The PDK used here is IHP SG13G2 with a modified .lib file: the timing, capacitance and power values were changed, while the .lef, .gds and wire RC files are unchanged. All results below are for the modified .lib, and differ from what the original PDK gives.

File: config.mk
export PLATFORM = ihp-sg13g2
export DESIGN_NAME = ocp_arbiter_n
export DESIGN_NICKNAME = d
export VERILOG_FILES = /design/src/rtl/ocp_arbiter_n.sv
export SDC_FILE = /design/constraint.sdc
export NUM_CORES = 1
export LEC_CHECK = 0
export BUFFER_PORTS_ARGS = -buffer_cell sg13g2_buf_2
export CAP_MARGIN = 20
export CORE_AREA = 20 20 165 168
export DETAILED_ROUTE_END_ITERATION = 10
export DIE_AREA = 0 0 185 188
export LIB_FILES = /design/modified/sg13g2_stdcell_typ_1p20V_25C.lib
export MAX_ROUTING_LAYER = Metal4
export PLACE_DENSITY = 0.78
export SYNTH_ARGS = -nofsm -noshare
export SYNTH_HDL_FRONTEND = slang
export SYNTH_SLANG_ARGS = --single-unit
File: constraint.sdc
create_clock -name clk -period 1.1 [get_ports clk]
set_clock_uncertainty 0.2 [all_clocks]
set_input_delay 0.11 -clock clk [delete_from_list [all_inputs] [get_ports clk]]
set_output_delay 0.11 -clock clk [all_outputs]
set_load 0.03 [all_outputs]
File: src/rtl/ocp_arbiter_n.sv
// N-master to 1-slave OCP arbiter with round-robin or fixed-priority selection.
// The grant is held from the command through the response, with an optional response timeout.
`ifndef ADDR_WIDTH
`define ADDR_WIDTH 32
`endif
`ifndef DATA_WIDTH
`define DATA_WIDTH 32
`endif
`ifndef BEN_WIDTH
`define BEN_WIDTH 4
`endif
`ifndef OCP_CMD_IDLE
`define OCP_CMD_IDLE  3'b000
`define OCP_CMD_WRITE 3'b001
`define OCP_CMD_READ  3'b010
`endif
`ifndef OCP_RESP_NULL
`define OCP_RESP_NULL 2'b00
`define OCP_RESP_DVA  2'b01
`define OCP_RESP_FAIL 2'b10
`define OCP_RESP_ERR  2'b11
`endif

module ocp_arbiter_n #(
    parameter int NMASTERS  = 4,
    parameter int PRIO_MODE = 0,
    parameter int TIMEOUT   = 0,
    parameter int CNT_W     = 16
) (
    input  logic                             clk,
    input  logic                             nrst,
    input  logic [NMASTERS*`ADDR_WIDTH-1:0]  i_MAddr,
    input  logic [NMASTERS*3-1:0]            i_MCmd,
    input  logic [NMASTERS*`DATA_WIDTH-1:0]  i_MData,
    input  logic [NMASTERS*`BEN_WIDTH-1:0]   i_MByteEn,
    output logic [NMASTERS-1:0]              o_SCmdAccept,
    output logic [NMASTERS*`DATA_WIDTH-1:0]  o_SData,
    output logic [NMASTERS*2-1:0]            o_SResp,
    output logic [`ADDR_WIDTH-1:0]           o_MAddr,
    output logic [2:0]                       o_MCmd,
    output logic [`DATA_WIDTH-1:0]           o_MData,
    output logic [`BEN_WIDTH-1:0]            o_MByteEn,
    input  logic                             i_SCmdAccept,
    input  logic [`DATA_WIDTH-1:0]           i_SData,
    input  logic [1:0]                       i_SResp,
    output logic [NMASTERS-1:0]              o_grant,
    output logic [1:0]                       o_state
);

    // Handshake: a command is transferred in a CMD cycle where the granted MCmd != IDLE
    // and i_SCmdAccept=1; the transaction completes in the RESP cycle with SResp != NULL.

    localparam int IDX_W = $clog2(NMASTERS);

    typedef enum logic [1:0] {
        S_IDLE = 2'd0,
        S_CMD  = 2'd1,
        S_RESP = 2'd2
    } state_t;

    state_t             state, state_nxt;
    logic [IDX_W-1:0]   gnt_idx, gnt_idx_nxt;
    logic [IDX_W-1:0]   rr_ptr, rr_ptr_nxt;
    logic [IDX_W-1:0]   winner;
    logic [IDX_W-1:0]   ptr_after;
    logic [CNT_W-1:0]   cnt, cnt_nxt;
    logic [NMASTERS-1:0] req;
    logic               resp_err;

    always_comb begin
        req = '0;
        for (int k = 0; k < NMASTERS; k++) begin
            req[k] = (i_MCmd[k*3 +: 3] != `OCP_CMD_IDLE);
        end
    end

    // Winner search: from rr_ptr upward with wrap, or from index 0 in priority mode.
    always_comb begin : sel_p
        int   idx;
        logic found;
        winner = '0;
        found  = 1'b0;
        idx    = 0;
        for (int i = 0; i < NMASTERS; i++) begin
            if (PRIO_MODE == 0) begin
                idx = (int'(rr_ptr) + i) % NMASTERS;
            end else begin
                idx = i;
            end
            if (!found && req[idx[IDX_W-1:0]]) begin
                found  = 1'b1;
                winner = idx[IDX_W-1:0];
            end
        end
    end

    assign ptr_after = (gnt_idx == IDX_W'(NMASTERS - 1)) ? '0 : gnt_idx + 1'b1;

    always_comb begin
        state_nxt   = state;
        gnt_idx_nxt = gnt_idx;
        rr_ptr_nxt  = rr_ptr;
        cnt_nxt     = cnt;
        resp_err    = 1'b0;
        case (state)
            S_IDLE: begin
                if (|req) begin
                    gnt_idx_nxt = winner;
                    state_nxt   = S_CMD;
                end
            end
            S_CMD: begin
                // A withdrawn command is abandoned even if the slave accepts in the same cycle,
                // because the slave saw only IDLE on o_MCmd.
                if (!req[gnt_idx]) begin
                    state_nxt = S_IDLE;
                end else if (i_SCmdAccept) begin
                    state_nxt = S_RESP;
                    cnt_nxt   = '0;
                end
            end
            S_RESP: begin
                if (i_SResp != `OCP_RESP_NULL) begin
                    state_nxt  = S_IDLE;
                    rr_ptr_nxt = ptr_after;
                end else if (TIMEOUT > 0 && cnt == CNT_W'(TIMEOUT)) begin
                    resp_err   = 1'b1;
                    state_nxt  = S_IDLE;
                    rr_ptr_nxt = ptr_after;
                end else if (TIMEOUT > 0) begin
                    cnt_nxt = cnt + 1'b1;
                end
            end
            default: state_nxt = S_IDLE;
        endcase
    end

    always_ff @(posedge clk or negedge nrst) begin
        if (!nrst) begin
            state   <= S_IDLE;
            gnt_idx <= '0;
            rr_ptr  <= '0;
            cnt     <= '0;
        end else begin
            state   <= state_nxt;
            gnt_idx <= gnt_idx_nxt;
            rr_ptr  <= rr_ptr_nxt;
            cnt     <= cnt_nxt;
        end
    end

    always_comb begin
        o_MAddr      = '0;
        o_MCmd       = `OCP_CMD_IDLE;
        o_MData      = '0;
        o_MByteEn    = '0;
        o_SCmdAccept = '0;
        o_SData      = '0;
        o_SResp      = '0;
        case (state)
            S_CMD: begin
                o_MAddr               = i_MAddr[gnt_idx*`ADDR_WIDTH +: `ADDR_WIDTH];
                o_MCmd                = i_MCmd[gnt_idx*3 +: 3];
                o_MData               = i_MData[gnt_idx*`DATA_WIDTH +: `DATA_WIDTH];
                o_MByteEn             = i_MByteEn[gnt_idx*`BEN_WIDTH +: `BEN_WIDTH];
                o_SCmdAccept[gnt_idx] = i_SCmdAccept;
            end
            S_RESP: begin
                if (resp_err) begin
                    o_SResp[gnt_idx*2 +: 2] = `OCP_RESP_ERR;
                end else begin
                    o_SResp[gnt_idx*2 +: 2]                  = i_SResp;
                    o_SData[gnt_idx*`DATA_WIDTH +: `DATA_WIDTH] = i_SData;
                end
            end
            default: ;
        endcase
    end

    assign o_grant = (state == S_IDLE) ? '0 : ({{(NMASTERS-1){1'b0}}, 1'b1} << gnt_idx);
    assign o_state = state;

endmodule

File: ihp-sg13g2_excerpts/config.mk
# Some lines of ihp-sg13g2/config.mk
# The design's config.mk overrides what is set with ?=.
export DONT_USE_CELLS += \
sg13g2_lgcp_1 \
sg13g2_sighold \
sg13g2_slgcp_1 \
sg13g2_dfrbp_2
export MIN_ROUTING_LAYER    ?= Metal2
export MAX_ROUTING_LAYER    ?= Metal5
File: ihp-sg13g2_excerpts/tech.lef
# Some lines of ihp-sg13g2/lef/sg13g2_tech.lef
LAYER Metal2
  TYPE ROUTING ;
  DIRECTION VERTICAL ;
  PITCH 0.48 ;
  WIDTH 0.20 ;
END Metal2
LAYER Metal3
  TYPE ROUTING ;
  DIRECTION HORIZONTAL ;
  PITCH 0.42 ;
  WIDTH 0.20 ;
END Metal3
LAYER Metal4
  TYPE ROUTING ;
  DIRECTION VERTICAL ;
  PITCH 0.48 ;
  WIDTH 0.20 ;
END Metal4
LAYER Metal5
  TYPE ROUTING ;
  DIRECTION HORIZONTAL ;
  PITCH 0.42 ;
  WIDTH 0.20 ;
END Metal5
# Some lines of ihp-sg13g2/lef/sg13g2_stdcell.lef
SITE CoreSite
  CLASS CORE ;
  SIZE 0.48 BY 3.78 ;
END CoreSite
File: ihp-sg13g2_excerpts/setRC.tcl
# Some lines of ihp-sg13g2/setRC.tcl
# Resistance in kohm and capacitance in pF, per um of wire. Final timing uses extracted values instead.
set_layer_rc -layer Metal2 -resistance 2.53519E-03 -capacitance 1.69121E-04
set_layer_rc -layer Metal3 -resistance 1.54329E-03 -capacitance 1.82832E-04
set_layer_rc -layer Metal4 -resistance 6.31424E-04 -capacitance 1.66454E-04
set_layer_rc -layer Metal5 -resistance 6.84051E-04 -capacitance 8.57431E-05
set_wire_rc -signal -resistance 2.07259E-03 -capacitance 1.73072E-04
set_wire_rc -clock -resistance 2.48603E-03 -capacitance 1.44812E-04
File: ihp-sg13g2_excerpts/modified/cells.lib
/* Modified .lib (not the original IHP SG13G2 values) */
/* An excerpt, not the whole library; the values are the modified ones that the flow read. It holds,
   for a selection of cell families, the type with the most total area after synthesis of the first
   run. Some cells of the worst setup path after layout of the first run are included. Delay tables
   are given for some arcs of that path, cut to the rows and columns near its slews and loads. The
   other tables are samples, cut to their first index points. Other cells, attributes and tables are
   omitted. */
/* /design/modified/sg13g2_stdcell_typ_1p20V_25C.lib (modified) */
library (sg13g2_stdcell_typ_1p20V_25C) {
  delay_model : table_lookup;
  capacitive_load_unit (1,pf);
  leakage_power_unit : "1pW";
  time_unit : "1ns";
  voltage_unit : "1V";
  nom_voltage : 1.2;
  power_lut_template (POWER_7x7ds1) {
    variable_1 : input_transition_time;
    variable_2 : total_output_net_capacitance;
  }
  lu_table_template (TIMING_DELAY_7x7ds1) {
    variable_1 : input_net_transition;
    variable_2 : total_output_net_capacitance;
  }
  cell (sg13g2_a22oi_1) {
    area : 10.8486;
    cell_leakage_power : 126.367;
    pin (Y) {
      direction : "output";
      function : "!((A1*A2)+(B1*B2))";
      max_capacitance : 0.3;
      timing () {
        related_pin : "A1";
        timing_sense : negative_unate;
        timing_type : combinational;
        cell_rise (TIMING_DELAY_7x7ds1) {
          index_1 ("0.0186, 0.0966");
          index_2 ("0.001, 0.0234");
          values ( \
            "0.0621866, 0.213382", \
            "0.0943322, 0.251684" \
          );
        }
      }
    }
    pin (A1) {
      direction : "input";
      capacitance : 0.00431402;
      rise_capacitance : 0.00428199;
      fall_capacitance : 0.00434604;
    }
    pin (A2) {
      direction : "input";
      capacitance : 0.00430301;
      rise_capacitance : 0.00437441;
      fall_capacitance : 0.00423162;
    }
    pin (B1) {
      direction : "input";
      capacitance : 0.00422264;
      rise_capacitance : 0.00441332;
      fall_capacitance : 0.00403197;
    }
    pin (B2) {
      direction : "input";
      capacitance : 0.00419139;
      rise_capacitance : 0.00427952;
      fall_capacitance : 0.00410328;
    }
  }
  cell (sg13g2_and2_1) {
    area : 9.072;
    cell_leakage_power : 134.858;
    pin (X) {
      direction : "output";
      function : "(A*B)";
      max_capacitance : 0.3;
      timing () {
        related_pin : "A";
        timing_sense : positive_unate;
        timing_type : combinational;
        cell_rise (TIMING_DELAY_7x7ds1) {
          index_1 ("0.0186, 0.0966, 0.174");
          index_2 ("0.001, 0.0234");
          values ( \
            "0.0881757, 0.179659", \
            "0.130988, 0.223766", \
            "0.159083, 0.252959" \
          );
        }
      }
      internal_power () {
        related_pin : "B";
        rise_power (POWER_7x7ds1) {
          index_1 ("0.0186, 0.0966");
          index_2 ("0.001, 0.0234");
          values ( \
            "0.00460884, 0.00484622", \
            "0.00446344, 0.00467593" \
          );
        }
      }
    }
    pin (A) {
      direction : "input";
      capacitance : 0.00361044;
      rise_capacitance : 0.00361301;
      fall_capacitance : 0.00360785;
    }
    pin (B) {
      direction : "input";
      capacitance : 0.00360129;
      rise_capacitance : 0.00367709;
      fall_capacitance : 0.00352549;
    }
  }
  cell (sg13g2_buf_1) {
    area : 7.2576;
    cell_leakage_power : 67.2934;
    pin (X) {
      direction : "output";
      function : "A";
      max_capacitance : 0.3;
      timing () {
        related_pin : "A";
        timing_sense : positive_unate;
        timing_type : combinational;
        cell_rise (TIMING_DELAY_7x7ds1) {
          index_1 ("0.0186, 0.0966, 0.174");
          index_2 ("0.001, 0.0234");
          values ( \
            "0.0417488, 0.0968646", \
            "0.0696984, 0.125352", \
            "0.0871819, 0.143454" \
          );
        }
      }
    }
    pin (A) {
      direction : "input";
      capacitance : 0.00319138;
      rise_capacitance : 0.00323275;
      fall_capacitance : 0.00315001;
    }
  }
  cell (sg13g2_buf_16) {
    area : 45.36;
    pin (X) {
      direction : "output";
      function : "A";
      max_capacitance : 4.8;
      timing () {
        related_pin : "A";
        timing_sense : positive_unate;
        timing_type : combinational;
        cell_rise (TIMING_DELAY_7x7ds1) {
          index_1 ("0.0186, 0.0966");
          index_2 ("0.001, 0.3744, 0.624");
          values ( \
            "0.0470145, 0.109151, 0.146163", \
            "0.0786324, 0.141772, 0.178705" \
          );
        }
      }
    }
    pin (A) {
      direction : "input";
      capacitance : 0.0240404;
      rise_capacitance : 0.0244435;
      fall_capacitance : 0.0236372;
    }
  }
  cell (sg13g2_buf_8) {
    area : 23.5872;
    pin (X) {
      direction : "output";
      function : "A";
      max_capacitance : 2.4;
      timing () {
        related_pin : "A";
        timing_sense : positive_unate;
        timing_type : combinational;
        cell_rise (TIMING_DELAY_7x7ds1) {
          index_1 ("0.0186, 0.0966");
          index_2 ("0.001, 0.1872");
          values ( \
            "0.0469311, 0.108117", \
            "0.0786899, 0.140864" \
          );
        }
      }
    }
    pin (A) {
      direction : "input";
      capacitance : 0.0120777;
      rise_capacitance : 0.0122795;
      fall_capacitance : 0.011876;
    }
  }
  cell (sg13g2_dfrbpq_1) {
    area : 48.9888;
    cell_leakage_power : 382.887;
    pin (Q) {
      direction : "output";
      function : "IQ";
      max_capacitance : 0.3;
    }
    pin (CLK) {
      direction : "input";
      capacitance : 0.00335131;
      rise_capacitance : 0.00359291;
      fall_capacitance : 0.00306944;
    }
    pin (D) {
      direction : "input";
      capacitance : 0.00171774;
      rise_capacitance : 0.00170553;
      fall_capacitance : 0.00172996;
    }
    pin (RESET_B) {
      direction : "input";
      capacitance : 0.00615486;
      rise_capacitance : 0.00616687;
      fall_capacitance : 0.00614484;
    }
    ff (IQ,IQN) {
      clear : "RESET_B'";
      clocked_on : "CLK";
      next_state : "D";
    }
  }
  cell (sg13g2_dfrbpq_2) {
    area : 50.8032;
    pin (Q) {
      direction : "output";
      function : "IQ";
      max_capacitance : 0.6;
      timing () {
        related_pin : "CLK";
        timing_sense : non_unate;
        timing_type : rising_edge;
        cell_rise (TIMING_DELAY_7x7ds1) {
          index_1 ("0.0186, 0.0966, 0.174");
          index_2 ("0.001, 0.0468");
          values ( \
            "0.140682, 0.200966", \
            "0.172224, 0.232499", \
            "0.193801, 0.254063" \
          );
        }
      }
    }
    pin (CLK) {
      direction : "input";
      capacitance : 0.00336266;
      rise_capacitance : 0.00360467;
      fall_capacitance : 0.00308031;
    }
    pin (D) {
      direction : "input";
      capacitance : 0.00172217;
      rise_capacitance : 0.00171013;
      fall_capacitance : 0.00173422;
    }
    pin (RESET_B) {
      direction : "input";
      capacitance : 0.00620817;
      rise_capacitance : 0.00622071;
      fall_capacitance : 0.00619773;
    }
    ff (IQ,IQN) {
      clear : "RESET_B'";
      clocked_on : "CLK";
      next_state : "D";
    }
  }
  cell (sg13g2_inv_1) {
    area : 5.4432;
    cell_leakage_power : 32.7617;
    pin (Y) {
      direction : "output";
      function : "!(A)";
      max_capacitance : 0.3;
      timing () {
        related_pin : "A";
        timing_sense : negative_unate;
        timing_type : combinational;
        cell_rise (TIMING_DELAY_7x7ds1) {
          index_1 ("0.0186, 0.0966, 0.174");
          index_2 ("0.001, 0.0234");
          values ( \
            "0.0271454, 0.112064", \
            "0.0525801, 0.16814", \
            "0.0652863, 0.21256" \
          );
        }
      }
    }
    pin (A) {
      direction : "input";
      capacitance : 0.00298215;
      rise_capacitance : 0.00303597;
      fall_capacitance : 0.00292834;
    }
  }
  cell (sg13g2_mux4_1) {
    area : 38.1024;
    cell_leakage_power : 344.082;
    pin (X) {
      direction : "output";
      function : "(A0*(!S0*!S1))+(A1*(S0*!S1))+(A2*(!S0*S1))+(A3*(S0*S1))";
      max_capacitance : 0.3;
      timing () {
        related_pin : "A0";
        timing_sense : positive_unate;
        timing_type : combinational;
        cell_rise (TIMING_DELAY_7x7ds1) {
          index_1 ("0.0186, 0.0966, 0.174");
          index_2 ("0.001, 0.0234");
          values ( \
            "0.145743, 0.230206", \
            "0.180673, 0.265279", \
            "0.209883, 0.295494" \
          );
        }
      }
      internal_power () {
        related_pin : "S1";
        rise_power (POWER_7x7ds1) {
          index_1 ("0.0186, 0.0966");
          index_2 ("0.001, 0.0234, 0.039");
          values ( \
            "0.00557735, 0.00580175, 0.00583603", \
            "0.0057974, 0.0060692, 0.00608705" \
          );
        }
      }
    }
    pin (A0) {
      direction : "input";
      capacitance : 0.00325541;
      rise_capacitance : 0.00330628;
      fall_capacitance : 0.00320454;
    }
    pin (A1) {
      direction : "input";
      capacitance : 0.0032289;
      rise_capacitance : 0.00327664;
      fall_capacitance : 0.00318116;
    }
    pin (A2) {
      direction : "input";
      capacitance : 0.00325383;
      rise_capacitance : 0.00330268;
      fall_capacitance : 0.00320498;
    }
    pin (A3) {
      direction : "input";
      capacitance : 0.00332609;
      rise_capacitance : 0.00337357;
      fall_capacitance : 0.0032786;
    }
    pin (S0) {
      direction : "input";
      capacitance : 0.00965107;
      rise_capacitance : 0.0115019;
      fall_capacitance : 0.00780027;
    }
    pin (S1) {
      direction : "input";
      capacitance : 0.00587112;
      rise_capacitance : 0.00593576;
      fall_capacitance : 0.00580648;
    }
  }
  cell (sg13g2_nand2_1) {
    area : 7.2576;
    cell_leakage_power : 55.247;
    pin (Y) {
      direction : "output";
      function : "!(A*B)";
      max_capacitance : 0.3;
    }
    pin (A) {
      direction : "input";
      capacitance : 0.00349198;
      rise_capacitance : 0.00354244;
      fall_capacitance : 0.00344151;
    }
    pin (B) {
      direction : "input";
      capacitance : 0.00360353;
      rise_capacitance : 0.0037462;
      fall_capacitance : 0.00346084;
    }
  }
  cell (sg13g2_nand2_2) {
    area : 10.8864;
    pin (Y) {
      direction : "output";
      function : "!(A*B)";
      max_capacitance : 0.6;
      timing () {
        related_pin : "A";
        timing_sense : negative_unate;
        timing_type : combinational;
        cell_fall (TIMING_DELAY_7x7ds1) {
          index_1 ("0.0186, 0.0966, 0.174");
          index_2 ("0.001, 0.0468");
          values ( \
            "0.0391402, 0.181167", \
            "0.0686165, 0.239538", \
            "0.0852478, 0.290239" \
          );
        }
      }
    }
    pin (A) {
      direction : "input";
      capacitance : 0.00676586;
      rise_capacitance : 0.00687791;
      fall_capacitance : 0.00665383;
    }
    pin (B) {
      direction : "input";
      capacitance : 0.00691289;
      rise_capacitance : 0.0072023;
      fall_capacitance : 0.00662348;
    }
  }
  cell (sg13g2_nor2_1) {
    area : 7.2576;
    cell_leakage_power : 49.7541;
    pin (Y) {
      direction : "output";
      function : "!(A+B)";
      max_capacitance : 0.3;
      internal_power () {
        related_pin : "B";
        rise_power (POWER_7x7ds1) {
          index_1 ("0.0186, 0.0966, 0.174");
          index_2 ("0.001, 0.0234");
          values ( \
            "0.00128822, 0.00152917", \
            "0.00124011, 0.00138309", \
            "0.00132898, 0.00137033" \
          );
        }
      }
    }
    pin (A) {
      direction : "input";
      capacitance : 0.0031319;
      rise_capacitance : 0.00310255;
      fall_capacitance : 0.00316126;
    }
    pin (B) {
      direction : "input";
      capacitance : 0.00300663;
      rise_capacitance : 0.00308255;
      fall_capacitance : 0.0029307;
    }
  }
  cell (sg13g2_nor2_2) {
    area : 10.8864;
    pin (Y) {
      direction : "output";
      function : "!(A+B)";
      max_capacitance : 0.3;
      timing () {
        related_pin : "B";
        timing_sense : negative_unate;
        timing_type : combinational;
        cell_rise (TIMING_DELAY_7x7ds1) {
          index_1 ("0.0966, 0.174");
          index_2 ("0.001, 0.0234, 0.039");
          values ( \
            "0.0562275, 0.145234, 0.196118", \
            "0.0677391, 0.176158, 0.231543" \
          );
        }
      }
    }
    pin (A) {
      direction : "input";
      capacitance : 0.00597742;
      rise_capacitance : 0.00593033;
      fall_capacitance : 0.00602451;
    }
    pin (B) {
      direction : "input";
      capacitance : 0.00577245;
      rise_capacitance : 0.00592365;
      fall_capacitance : 0.00562124;
    }
  }
  cell (sg13g2_nor2b_2) {
    area : 12.7008;
    pin (Y) {
      direction : "output";
      function : "!(A+!B_N)";
      max_capacitance : 0.6;
      timing () {
        related_pin : "B_N";
        timing_sense : positive_unate;
        timing_type : combinational;
        cell_rise (TIMING_DELAY_7x7ds1) {
          index_1 ("0.0186, 0.0966");
          index_2 ("0.001, 0.0468, 0.078");
          values ( \
            "0.0856275, 0.23324, 0.33112", \
            "0.127077, 0.274818, 0.373009" \
          );
        }
      }
    }
    pin (A) {
      direction : "input";
      capacitance : 0.0058418;
      rise_capacitance : 0.00600282;
      fall_capacitance : 0.00568079;
    }
    pin (B_N) {
      direction : "input";
      capacitance : 0.00276088;
      rise_capacitance : 0.00280677;
      fall_capacitance : 0.002715;
    }
  }
  cell (sg13g2_o21ai_1) {
    area : 9.072;
    cell_leakage_power : 68.3856;
    pin (Y) {
      direction : "output";
      function : "!((A1+A2)*B1)";
      max_capacitance : 0.3;
      timing () {
        related_pin : "A1";
        timing_sense : negative_unate;
        timing_type : combinational;
        cell_rise (TIMING_DELAY_7x7ds1) {
          index_1 ("0.0186, 0.0966, 0.174");
          index_2 ("0.001, 0.0234, 0.039");
          values ( \
            "0.082215, 0.275061, 0.40711", \
            "0.117278, 0.314919, 0.447317", \
            "0.140077, 0.349031, 0.481913" \
          );
        }
      }
    }
    pin (A1) {
      direction : "input";
      capacitance : 0.00498989;
      rise_capacitance : 0.00512699;
      fall_capacitance : 0.0048528;
    }
    pin (A2) {
      direction : "input";
      capacitance : 0.00494409;
      rise_capacitance : 0.00522076;
      fall_capacitance : 0.00466742;
    }
    pin (B1) {
      direction : "input";
      capacitance : 0.00475025;
      rise_capacitance : 0.00488344;
      fall_capacitance : 0.00461707;
    }
  }
  cell (sg13g2_or3_1) {
    area : 12.7008;
    cell_leakage_power : 102.415;
    pin (X) {
      direction : "output";
      function : "(A+B+C)";
      max_capacitance : 0.3;
      timing () {
        related_pin : "A";
        timing_sense : positive_unate;
        timing_type : combinational;
        cell_rise (TIMING_DELAY_7x7ds1) {
          index_1 ("0.0186, 0.0966, 0.174");
          index_2 ("0.001, 0.0234");
          values ( \
            "0.0484173, 0.0991478", \
            "0.0790815, 0.130108", \
            "0.0999292, 0.151774" \
          );
        }
      }
    }
    pin (A) {
      direction : "input";
      capacitance : 0.00280177;
      rise_capacitance : 0.00281319;
      fall_capacitance : 0.00279035;
    }
    pin (B) {
      direction : "input";
      capacitance : 0.00272984;
      rise_capacitance : 0.00276953;
      fall_capacitance : 0.00269015;
    }
    pin (C) {
      direction : "input";
      capacitance : 0.00259533;
      rise_capacitance : 0.00269934;
      fall_capacitance : 0.00249132;
    }
  }
}
The following results are with the modified .lib, not the original.
Yosys cells after proc, flatten, opt, wreduce, memory -nomap -nowiden
Index checks and enable logic that the tools add are counted.

cells by class
  muxes and demuxes = 33
  equal/unequal tests = 6
  reductions and logical operators = 17
  magnitude comparators = 6
  bitwise gates (word level) = 3
  shift-type cells = 9
  $add $sub $neg = 6
  $mul = 1

operators with widths
  kind                                                      count
  variable part select 128 x 8 -> 32 bit                    2
  AND 128 bit                                               1
  two-way mux 128 bit                                       1
  variable shift 32 x 34 -> 128 bit (first input constant)  1
  variable part select 32 x 34 -> 128 bit                   1
  two-way mux 32 bit                                        2
  negator 3 -> 34 bit                                       1
  negator 7 -> 34 bit                                       1
  variable shift 2 x 34 -> 8 bit (first input constant)     1
  variable part select 2 x 34 -> 8 bit                      1
  two-way mux 2 bit                                         9
  variable part select 16 x 5 -> 4 bit                      1
  < comparator 2 x 3 -> 1 bit (second input constant)       5
  two-way mux 4 bit                                         3
  nonzero test 3 bit                                        4
  variable part select 12 x 5 -> 3 bit                      1
  binary-select mux 1 bit (select 2 bit)                    5
  two-way mux 1 bit                                         9
  AND 8 bit                                                 1
  two-way mux 8 bit                                         1
  case mux 2 bit (3 select lines)                           1
  adder 2 x 1 -> 2 bit (second input constant)              2
  adder 2 bit (second input constant)                       2
  AND 4 bit                                                 1
  16 further kinds                                          24

word-level totals
  flip-flop bits (word level) = 6
  output and inout port bits = 217
  logic and storage cells = 84
  input bits = 321

Depth between registers and ports, before layout
Gate-level depths: netlist of the first run.

  depth in word-level cells = 13
  gate-level depth with buffers = 6
  gate-level depth less buffers = 4

Worst setup path after synthesis of the first run
OpenSTA, ideal clock, no wires.

  kind = register -> output
  from = register state[1], in the netlist o_state[1]
  to = output o_SData[100]
  buffers on the path = 3
  stages on the path, launching flop included = 7
  setup slack = -308 ps
  data required time = 790 ps
  arrival = 1098 ps
  path through = dfrbpq_1 -> nor2b_1 -> buf_2 -> and3_1 -> buf_2 -> buf_4 -> and2_1

on the way
  longest elaborated chain between the ends = 2

RTL lines
  item                      line  source
  start: declaration        61    state_t state, state_nxt;
  start signal: assignment  145   state <= state_nxt;
  == test 2 bit             160   case (state)
  two-way mux 128 bit       160
  end: declaration          37    output logic [NMASTERS*`DATA_WIDTH-1:0] o_SData,

Every way passes these cells.

Final worst setup path of the first run
  from = register state[1], in the netlist o_state[1]
  to = output o_SData[39]

Same word-level chain as after synthesis.

Cells and area after synthesis of the first run, for the excerpt's cell types
instances and area
  cell type                      count  area of all instances (um^2)
  mux4_1                         72     2743.4
  and2_1                         105    952.6
  nor2_1                         114    827.4
  dfrbpq_1                       6      293.9
  nand2_1                        39     283.0
  buf_1                          25     181.4
  or3_1                          3      38.1
  inv_1                          6      32.7
  a22oi_1                        3      32.5
  nor2_2                         2      21.8
  o21ai_1                        2      18.1
  types not in the excerpt (19)  49     578.8
  total                          426    6003.7

Worst setup path after layout of the first run, arc by arc
Extracted parasitics: loads include the wires, and delays are computed at the effective capacitance, not at the whole load.

launch
  kind = register -> output
  clock arrival at the launching flip-flop = 0.1048 ns

arc by arc
  cell type  arc       transitions   wire delay to the input (ns)  slew at the input (ns)  fanout  load (pF)  arc delay (ns)  arrival at the output (ns)
  dfrbpq_2   CLK to Q  rise to rise  0.0000                        0.0176                  2       0.0081     0.1496          0.2544
  nor2b_2    B_N to Y  rise to rise  0.0000                        0.0264                  2       0.0090     0.1154          0.3698
  buf_2      A to X    rise to rise  0.0000                        0.0609                  1       0.0130     0.0796          0.4495
  buf_8      A to X    rise to rise  0.0001                        0.0322                  5       0.0844     0.0790          0.5286
  buf_16     A to X    rise to rise  0.0020                        0.0455                  8       0.1081     0.0729          0.6035
  buf_16     A to X    rise to rise  0.0070                        0.0363                  2       0.0188     0.0571          0.6676
  buf_1      A to X    rise to rise  0.0003                        0.0164                  1       0.0101     0.0633          0.7312
  nand2_2    A to Y    rise to fall  0.0002                        0.0415                  3       0.0228     0.1193          0.8506
  nor2_2     B to Y    fall to rise  0.0003                        0.1126                  1       0.0071     0.0840          0.9349
  buf_2      A to X    rise to rise  0.0001                        0.0670                  1       0.0360     0.1118          1.0468

at the end point
  arrival = 1.0473 ns
  data required time = 0.7900 ns
  setup slack = -0.2573 ns

The following results are with the modified .lib, not the original.
==> results of run 1 <==
[synthesized netlist by cell type (3+ instances only)]
cell / instances / area share (%)
nand2b_1: 3 / 0.45
nor2_1: 114 / 14
and2_1: 105 / 16
nor3_2: 3 / 0.82
buf_1: 25 / 3.0
mux4_1: 72 / 46
buf_2: 12 / 1.8
nor4_1: 3 / 0.54
or3_1: 3 / 0.63
inv_1: 6 / 0.54
a22oi_1: 3 / 0.54
nand2_1: 39 / 4.7
dfrbpq_1: 6 / 4.9
buf_4: 9 / 2.2
[worst max path at each step]
stage | startpoint | slack [ns] | to
2_1_floorplan | o_state[1] | -0.17 | o_SData[100]
3_3_place_gp | gnt_idx[0] | -0.18 | o_MData[15]
3_5_place_dp | gnt_idx[1] | -0.32 | o_SResp[6]
4_1_cts | o_state[1] | -0.24 | o_SData[113]
5_1_grt | o_state[1] | -0.33 | o_SData[39]
6_report | o_state[1] | -0.26 | o_SData[39]
[power by group through the flow]
stage          logic [W]  clock network, W  registers, W
6_report          0.0117          0.000209      0.000560
5_1_grt           0.0122          0.000224      0.000573
4_1_cts           0.0106          0.000211      0.000555
3_5_place_dp     0.00885                 0      0.000550
3_3_place_gp     0.00874                 0      0.000549
2_1_floorplan    0.00611                 0      0.000540
[registers in the layout, summed over array words and instances (netlist names)]
name,flops
rr_ptr,2
o_state,2
gnt_idx,2
[cell type report]
cell class,instances,share of cell area (%)
repair buffers,693,59.0
multi-input cells,368,38.3
flip-flops and latches,6,1.91
clock buffers,3,0.448
inverters,6,0.310
clock inverters,1,0.0345
[cells in the final DEF (no fill, tap or decap), types with 2 or more instances in the layout]
cell type | Yosys | layout
a221oi_1 | 2 | 2
a22oi_1 | 3 | 3
and2_2 | 0 | 104
buf_1 | 25 | 37
buf_16 | 0 | 25
buf_2 | 12 | 432
buf_4 | 9 | 77
buf_8 | 0 | 125
dfrbpq_1 | 6 | 2
dfrbpq_2 | 0 | 4
inv_1 | 6 | 4
inv_2 | 0 | 2
mux4_1 | 72 | 72
nand2_2 | 0 | 38
nand2b_1 | 3 | 2
nand3_1 | 2 | 2
nand4_1 | 2 | 2
nor2_1 | 114 | 3
nor2_2 | 2 | 113
nor3_2 | 3 | 4
nor4_2 | 0 | 3
o21ai_1 | 2 | 2
or3_1 | 3 | 3
or4_1 | 2 | 2
[kinds of logic (layout without fill, tap and decap cells)]
kind of cell    Yosys count  in the layout  share of synthesized area, %
buf+inv                  52            703                          7.56
flops                     6              6                          4.90
mux                      73             73                          46.0
compound gates            9              9                          1.69
simple gates            286            286                          39.9
[through the flow]
| step | cells | instance area [sq um] |
|---|---|---|
| 2_1_floorplan | 426 | 6710 |
| 3_3_place_gp | 1046 | 12500 |
| 3_5_place_dp | 1048 | 12500 |
| 4_1_cts | 1069 | 14900 |
| 5_1_grt | 1077 | 15800 |
| 6_report | 1077 | 15800 |
[what timing repair did]
action / 4_1_cts / 5_1_grt
setup endpoints to repair: 221 / 221
pin swaps: 100 / 54
gates resized for setup: 318 / 117
gates cloned: 0 / 0
setup buffers: 21 / 14
hold buffers: 0 / 0
hold endpoints to repair: 0 / 0
[routing by layer]
metal	global-route usage, %	up-vias	part of all wire (%)	routed length (um)
Metal5	-	-	0	0
Metal1	-	2891	-	-
Metal4	0.482	0	6.4	2810
Metal2	38.4	3100	51	22500
Metal3	22.4	432	42	18700
==> results.toml, run 1 <==
[status]
status = "finished, violations left"
violations = "negative setup slack"

[timing]
finalHoldViolations = 0
drv_fanout = 0
maxSlewHeadroom_pct = 90.3
setup_viol = 219
finalCriticalPeriod_ns = 1.36
whs_ns = 0.00883
finalWorstSetupSlack_ns = -0.257
setup_tns_ns = -39.80
rsz0062_at_grt = "true"
fmax_mhz = 737
min_period_over_period_pct = 123
tightest_slew_ns = 0.244
finalMaxSlewViolations = 0

[routing]
routedWlPerCell_um = 40.8
drc_errors = 0
drt_iter0_drc = 783
dr_total_vias = 6423
wl_mm = 44.0
drt-pass1-iter-count = 5
viasPerCell = 5.96
ant_nets = 0

[pwr]
vdd_drop_max_mv = 13.6
swShare_pct = 52.6
switchingPower_w = 0.00658
p_comb_share_pct = 93.9
power.density_mw_per_mm2 = 793
pwr-share-clk_pct = 1.7
p_leak_nw = 425
p_int_w = 0.00593
pwr-share-seq_pct = 4.5
power_w = 0.0125

[clock_tree]
worstSkewPairLatency_ns = 0.11
cts_tree = "done"
clk_transition_reported_paths_ns = 0.02
cts_num_sinks = 6
h-tree-depth = 1
root_buffer = "buf_8"
cts_made_buffers = 3
clock_path_buffers = 2

[finish]
fillerInstances = 776
area_delta_synth_final_pct = 163
nNetsFinal = 1399
postLayoutCoreUtil_pct = 76.0
n_antenna_cell = 0
regArea_sq_um = 301
multiInputGateArea_sq_mm = 0.00604
drive_above_1_share_pct = 86.5

[setup_path]
critical_path_depth = 9
arrival_ns = 1.05
reg2regPathDepth = 9
r2r-end = "o_state[1]"
path_max_fanout = 8
path_class = "flip-flop to output port"
critical_path.slowest_cell = "dfrbpq_2"
r2r_slack_ns = -0.08
path_cells = "nor2b_2 > buf_2 > buf_8 > buf_16 > buf_16 > buf_1 > nand2_2 > nor2_2 > buf_2"
end_kind = "output port"
cp_top_family = "buffers and inverters"
cp-start-kind = "flip-flop"
critical_path_required_ns = 0.79
crit_path_max_incr_delay_ns = 0.15
r2r-start = "o_state[0]"
cp.buffers_inverters = 6

[die]
std_cell_rows = 38
start_util_pct = 28.9
ioPinCount = 538
die_y_um = 188
coreArea_sq_mm = 0.0208
die-width_um = 185
taps = 0
fp.dieArea_sq_mm = 0.0348

[synth]
synth-main-ff-cell = "dfrbpq_1"
yosys.cell_types.count = 30
synth_area_sq_mm = 0.00600
seq_area_frac_synth_pct = 4.90
synth.net_count = 747
yosysWarnings = 1
syn_inst = 426
avgSynthCellArea_sq_um = 14.1
ys_seq_elements = 6

[global_route]
overflow = 0
grt_usage_pct = 20.6
antenna_found_initial = 0
grt_pass1_vias = 6063
grt_pass1_wl_mm = 55.8
grt_max_degree = 9

[hold_path]
hold_path_class = "input port to async pin"

[placement]
gp_congestion = 0.841
pre_cts_ws_ns = -0.316
dp_hpwl_mm = 33.1
io_buffer_count = 537

[job]
cap_violations = 0
Power figures use the tool's default switching activity.
==> run 2, diff against run 1 <==
- RECOVER_POWER: default -> 25
The following results are with the modified .lib, not the original.
==> run 2 against run 1 <==
Clock power hardly changed. Hold slack is essentially flat. Sequential share of layout area hardly changed. The run still ends with negative setup slack unresolved. Wire length hardly changed. Largest cell class unchanged. Count of clock-buffer cells in the layout stayed put. Global-route usage unchanged. Power hardly changed. Critical path type unchanged. Final area barely moved. Final cell count unchanged. Via count grew 0.12%. Sequential power about the same.
==> results.toml, run 2 (same netlist as run 1, synthesis figures left out) <==
[hold_path]
hold_path_class = "input port to flip-flop"
whs_endpoint = "o_state[0]"
worstHoldStart = "i_SCmdAccept"
min_path_cells = 3

[timing]
tightest_slew_ns = 0.244
finalCriticalPeriod_ns = 1.36
whs_ns = 0.00883
rsz0062_at_grt = "true"
setup_viol = 219
setup_tns_ns = -39.87
drv_fanout = 0
finalHoldViolations = 0
min_period_over_period_pct = 123
maxSlewHeadroom_pct = 90.3
fmax_mhz = 737
finalWorstSetupSlack_ns = -0.257
finalMaxSlewViolations = 0

[clock_tree]
cts_made_buffers = 3
worstSkewPairLatency_ns = 0.11
clock_path_buffers = 2
clk_transition_reported_paths_ns = 0.02
h-tree-depth = 1
cts_tree = "done"
cts_num_sinks = 6
hold_buffers = 0
root_buffer = "buf_8"

[setup_path]
critical_path_required_ns = 0.79
critical_path_depth = 9
path_class = "flip-flop to output port"
cp_top_family = "buffers and inverters"
path_max_fanout = 8
critical_path.slowest_cell = "dfrbpq_2"
path_cells = "nor2b_2 > buf_2 > buf_8 > buf_16 > buf_16 > buf_1 > nand2_2 > nor2_2 > buf_2"
arrival_ns = 1.05
end_kind = "output port"
r2r_slack_ns = -0.08
r2r-end = "o_state[1]"
reg2regPathDepth = 9
crit_path_max_incr_delay_ns = 0.15
r2r-start = "o_state[0]"
cp.buffers_inverters = 6
cp-start-kind = "flip-flop"

[pwr]
power_w = 0.0125
switchingPower_w = 0.00659
pwr-share-clk_pct = 1.7
swShare_pct = 52.6
power.density_mw_per_mm2 = 794
p_leak_nw = 424
p_int_w = 0.00593
vdd_drop_max_mv = 13.6
pwr-share-seq_pct = 4.5
p_comb_share_pct = 93.9

[die]
die-width_um = 185
fp.dieArea_sq_mm = 0.0348
die_y_um = 188
ioPinCount = 538
std_cell_rows = 38
taps = 0
start_util_pct = 28.9
coreArea_sq_mm = 0.0208

[routing]
ant_nets = 0
dr_total_vias = 6431
viasPerCell = 5.97
drt-pass1-iter-count = 5
drt_iter0_drc = 770
routedWlPerCell_um = 40.9
drc_errors = 0
wl_mm = 44.0

[global_route]
grt_pass1_wl_mm = 55.8
overflow = 0
antenna_found_initial = 0
grt_usage_pct = 20.6
grt_pass1_vias = 6063
grt_max_degree = 9

[finish]
nNetsFinal = 1399
n_antenna_cell = 0
drive_above_1_share_pct = 86.4
fin_cells = 1077
area_delta_synth_final_pct = 163
layout_commonest_cell = "buf_2"
final_cell_mix = "buf_2, buf_8, nor2_2, and2_2, buf_4"

[status]
status = "finished, violations left"
violations = "negative setup slack"

[placement]
dp_cells = 1048
dp_hpwl_mm = 33.1
io_buffer_count = 537
pre_cts_ws_ns = -0.316
gp_congestion = 0.841

[job]
cap_violations = 0
## run 2: cell count changes in the layout (fill, tap and decap cells not counted)
| cell | change |
|---|---|
| buf_1 | +1 |
| buf_2 | -1 |
## run 2: metrics by stage
step	area (sq um)	utilization, %
after floorplan	6710	-
after global placement	12500	60.2
after detailed placement	12500	60.3
after CTS	14900	71.7
after global routing	15800	76.0
final	15800	76.0
## run 2: worst max-delay path by stage
stage | from | slack (ns) | endpoint
floorplan | o_state[1] | -0.17 | o_SData[100]
global placement | gnt_idx[0] | -0.18 | o_MData[15]
detailed placement | gnt_idx[1] | -0.32 | o_SResp[6]
CTS | o_state[1] | -0.24 | o_SData[113]
global route | o_state[1] | -0.33 | o_SData[39]
finish | o_state[1] | -0.26 | o_SData[39]
## run 2: timing repair
| item | 4_1_cts | 5_1_grt |
|---|---|---|
| pin swaps | 100 | 54 |
| setup buffers | 21 | 14 |
| resized for setup | 318 | 117 |
| setup endpoints to repair | 221 | 221 |
## run 2: worst min-delay path, cell delays in order
cell	delay, ns
buf_2	0.06
nor4_2	0.04
or2_1	0.07
## run 2: power by group through the flow
stage	Sequential, W	Clock, W	Combinational, W
3_3_place_gp	0.000549	0	0.00874
2_1_floorplan	0.000540	0	0.00611
5_1_grt	0.000573	0.000224	0.0122
3_5_place_dp	0.000550	0	0.00885
4_1_cts	0.000555	0.000211	0.0106
6_report	0.000560	0.000209	0.0118
## run 2: metal layers
metal,vias up,wire (um),GRT usage (%)
Metal1,2891,-,-
Metal2,3112,22600,38.4
Metal3,428,18700,22.4
Metal4,0,2720,0.482
Metal5,-,0,-
## run 2: layout make-up
type                    instances  area, sq um
fillers                       777         4980
clock buffers                   3         70.8
clock inverters                 1         5.44
inverters                       6         49.0
flip-flops and latches          6          301
multi-input cells             368         6040
repair buffers                693         9320
==> run 3, diff against run 2 <==
- SKIP_LAST_GASP: default -> 1
The following results are with the modified .lib, not the original.
==> run 3 against run 2 <==
The run still ends with negative setup slack unresolved. Largest cell class unchanged. Setup slack got worse by 0.051 ns. Combinational power about the same. Highest routed layer unchanged. Core utilization up 0.38 points. Final cell count rose by 0.93%. Clock power about the same. Non-clock buffer count up 10. Power down 0.38%. Count of clock-buffer cells in the layout unchanged. Global-route usage shrank 0.45 points. First-iteration DRC count is 15% lower. Register-to-register slack better by 0.03 ns.
==> results.toml, run 3 (same netlist as run 1, synthesis figures left out) <==
[status]
status = "finished, violations left"
violations = "negative setup slack"

[die]
taps = 0
fp.dieArea_sq_mm = 0.0348
coreArea_sq_mm = 0.0208
die-width_um = 185
ioPinCount = 538
start_util_pct = 28.9
die_y_um = 188
std_cell_rows = 38

[clock_tree]
cts_made_buffers = 3
clk_transition_reported_paths_ns = 0.02
h-tree-depth = 1
cts_tree = "done"
clock_path_buffers = 2
root_buffer = "buf_8"
worstSkewPairLatency_ns = 0.11
cts_num_sinks = 6

[job]
cap_violations = 0

[timing]
finalMaxSlewViolations = 0
finalHoldViolations = 0
finalWorstSetupSlack_ns = -0.308
tightest_slew_ns = 0.242
maxSlewHeadroom_pct = 90.3
fmax_mhz = 710
setup_viol = 220
min_period_over_period_pct = 128
drv_fanout = 0
rsz0062_at_grt = "true"
finalCriticalPeriod_ns = 1.41

[finish]
layout_commonest_cell = "buf_2"
final_cell_mix = "buf_2, buf_8, nor2_2, and2_2, buf_4"
n_antenna_cell = 0
area_delta_synth_final_pct = 164
nNetsFinal = 1409
finish.instance_area_sq_mm = 0.0159
drive_above_1_share_pct = 85.7
fillerInstances = 788
postLayoutCoreUtil_pct = 76.4

[setup_path]
critical_path.slowest_cell = "dfrbpq_2"
path_max_fanout = 7
crit_path_frequent_cell = "buf_2"
path_class = "flip-flop to output port"
end_kind = "output port"
cp-start-kind = "flip-flop"
critical_path_required_ns = 0.79
arrival_ns = 1.10
crit_path_max_incr_delay_ns = 0.15
path_cells = "nor2b_2 > buf_2 > buf_8 > buf_16 > buf_1 > nand2_2 > nor2_1 > buf_2"

[global_route]
grt_max_degree = 9
grt_usage_pct = 20.1
overflow = 0
grt_pass1_vias = 6114
antenna_found_initial = 0
grt_pass1_wl_mm = 54.8

[routing]
drt-pass1-iter-count = 5
routedWlPerCell_um = 40.1
drc_errors = 0
drt_iter0_drc = 652
dr_total_vias = 6373
wl_mm = 43.6
ant_nets = 0
viasPerCell = 5.86

[pwr]
p_leak_nw = 417
pwr-share-clk_pct = 1.6
power.density_mw_per_mm2 = 787
switchingPower_w = 0.00660
p_comb_share_pct = 93.9
vdd_drop_max_mv = 11.9
swShare_pct = 52.9
pwr-share-seq_pct = 4.5
p_int_w = 0.00588

[hold_path]
hold_path_class = "input port to flip-flop"

[placement]
gp_congestion = 0.841
place_area_sq_mm = 0.0125
dp_hpwl_mm = 33.1
io_buffer_count = 537
pre_cts_ws_ns = -0.316
==> run 3: cell types whose count changed in the layout (fill, tap and decap cells not counted) <==
cell | previous run | this run
inv_1 | 4 | 3
buf_16 | 25 | 27
nor2_1 | 3 | 4
inv_4 | 0 | 1
buf_1 | 38 | 46
nor4_1 | 0 | 1
buf_2 | 431 | 422
buf_4 | 77 | 98
nor2_2 | 113 | 112
buf_8 | 125 | 113
nor4_2 | 3 | 2
==> run 3: layer usage <==
| metal | GRT usage [%] | vias up | routed length (um) |
|---|---|---|---|
| Metal1 | - | 2909 | - |
| Metal2 | 36.8 | 3081 | 22500 |
| Metal3 | 22.3 | 383 | 18600 |
| Metal4 | 0.749 | 0 | 2450 |
| Metal5 | - | - | 0 |
==> run 3: power groups by stage <==
| stage | clock, W | sequential [W] | combinational [W] |
|---|---|---|---|
| 2_1_floorplan | 0 | 0.000540 | 0.00611 |
| 3_3_place_gp | 0 | 0.000549 | 0.00874 |
| 3_5_place_dp | 0 | 0.000550 | 0.00885 |
| 4_1_cts | 0.000211 | 0.000555 | 0.0105 |
| 5_1_grt | 0.000224 | 0.000571 | 0.0121 |
| 6_report | 0.000206 | 0.000561 | 0.0117 |
==> run 3: worst paths after layout <==
| path | start | endpoint | slack (ns) | cells after the start |
|---|---|---|---|---|
| worst min-delay path | i_SCmdAccept | o_state[0] | 0.009 | 3 |
| worst max register to register | o_state[0] | o_state[1] | -0.05 | 9 |
| worst max-delay path | o_state[1] | o_SData[70] | -0.31 | 8 |
| worst min register to register | rr_ptr[0] | rr_ptr[0] | 0.16 | 2 |
| min in group asynchronous | nrst | gnt_idx[1] | 0.10 | 1 |
| max in group asynchronous | nrst | o_state[0] | 0.58 | 1 |
==> run 3: area by class of cell <==
cell class	count	area [sq um]	area share [%]
inverter	6	54.4	0.343
sequential	6	301	1.90
timing repair buffer	703	9400	59.3
multi-input combinational	368	6020	38.0
clock buffer	3	70.8	0.446
clock inverter	1	5.44	0.0343
==> run 3: worst max-delay path: cells and delay by family (launching register included) <==
family,cells,cell delay [ns]
simple gates,3,0.42
buf+inv,5,0.42
flops,1,0.15
==> run 3: metrics by stage <==
step	setup TNS (ns)	cells	power, W	hold slack, ns
2_1_floorplan	-18.56	426	0.00665	-0.00851
3_3_place_gp	-21.99	1046	0.00929	0.119
3_5_place_dp	-26.36	1048	0.00940	0.121
4_1_cts	-38.61	1069	0.0113	0.000888
5_1_grt	-52.99	1087	0.0129	0.0188
6_report	-42.31	1087	0.0125	0.00938
==> run 3: what timing repair did <==
action                     4_1_cts  5_1_grt
setup buffers                   21       28
gates resized for setup        310      125
pin swaps                       98       73
hold buffers                     0        0
cloned                           0        0
setup endpoints to repair      221      221
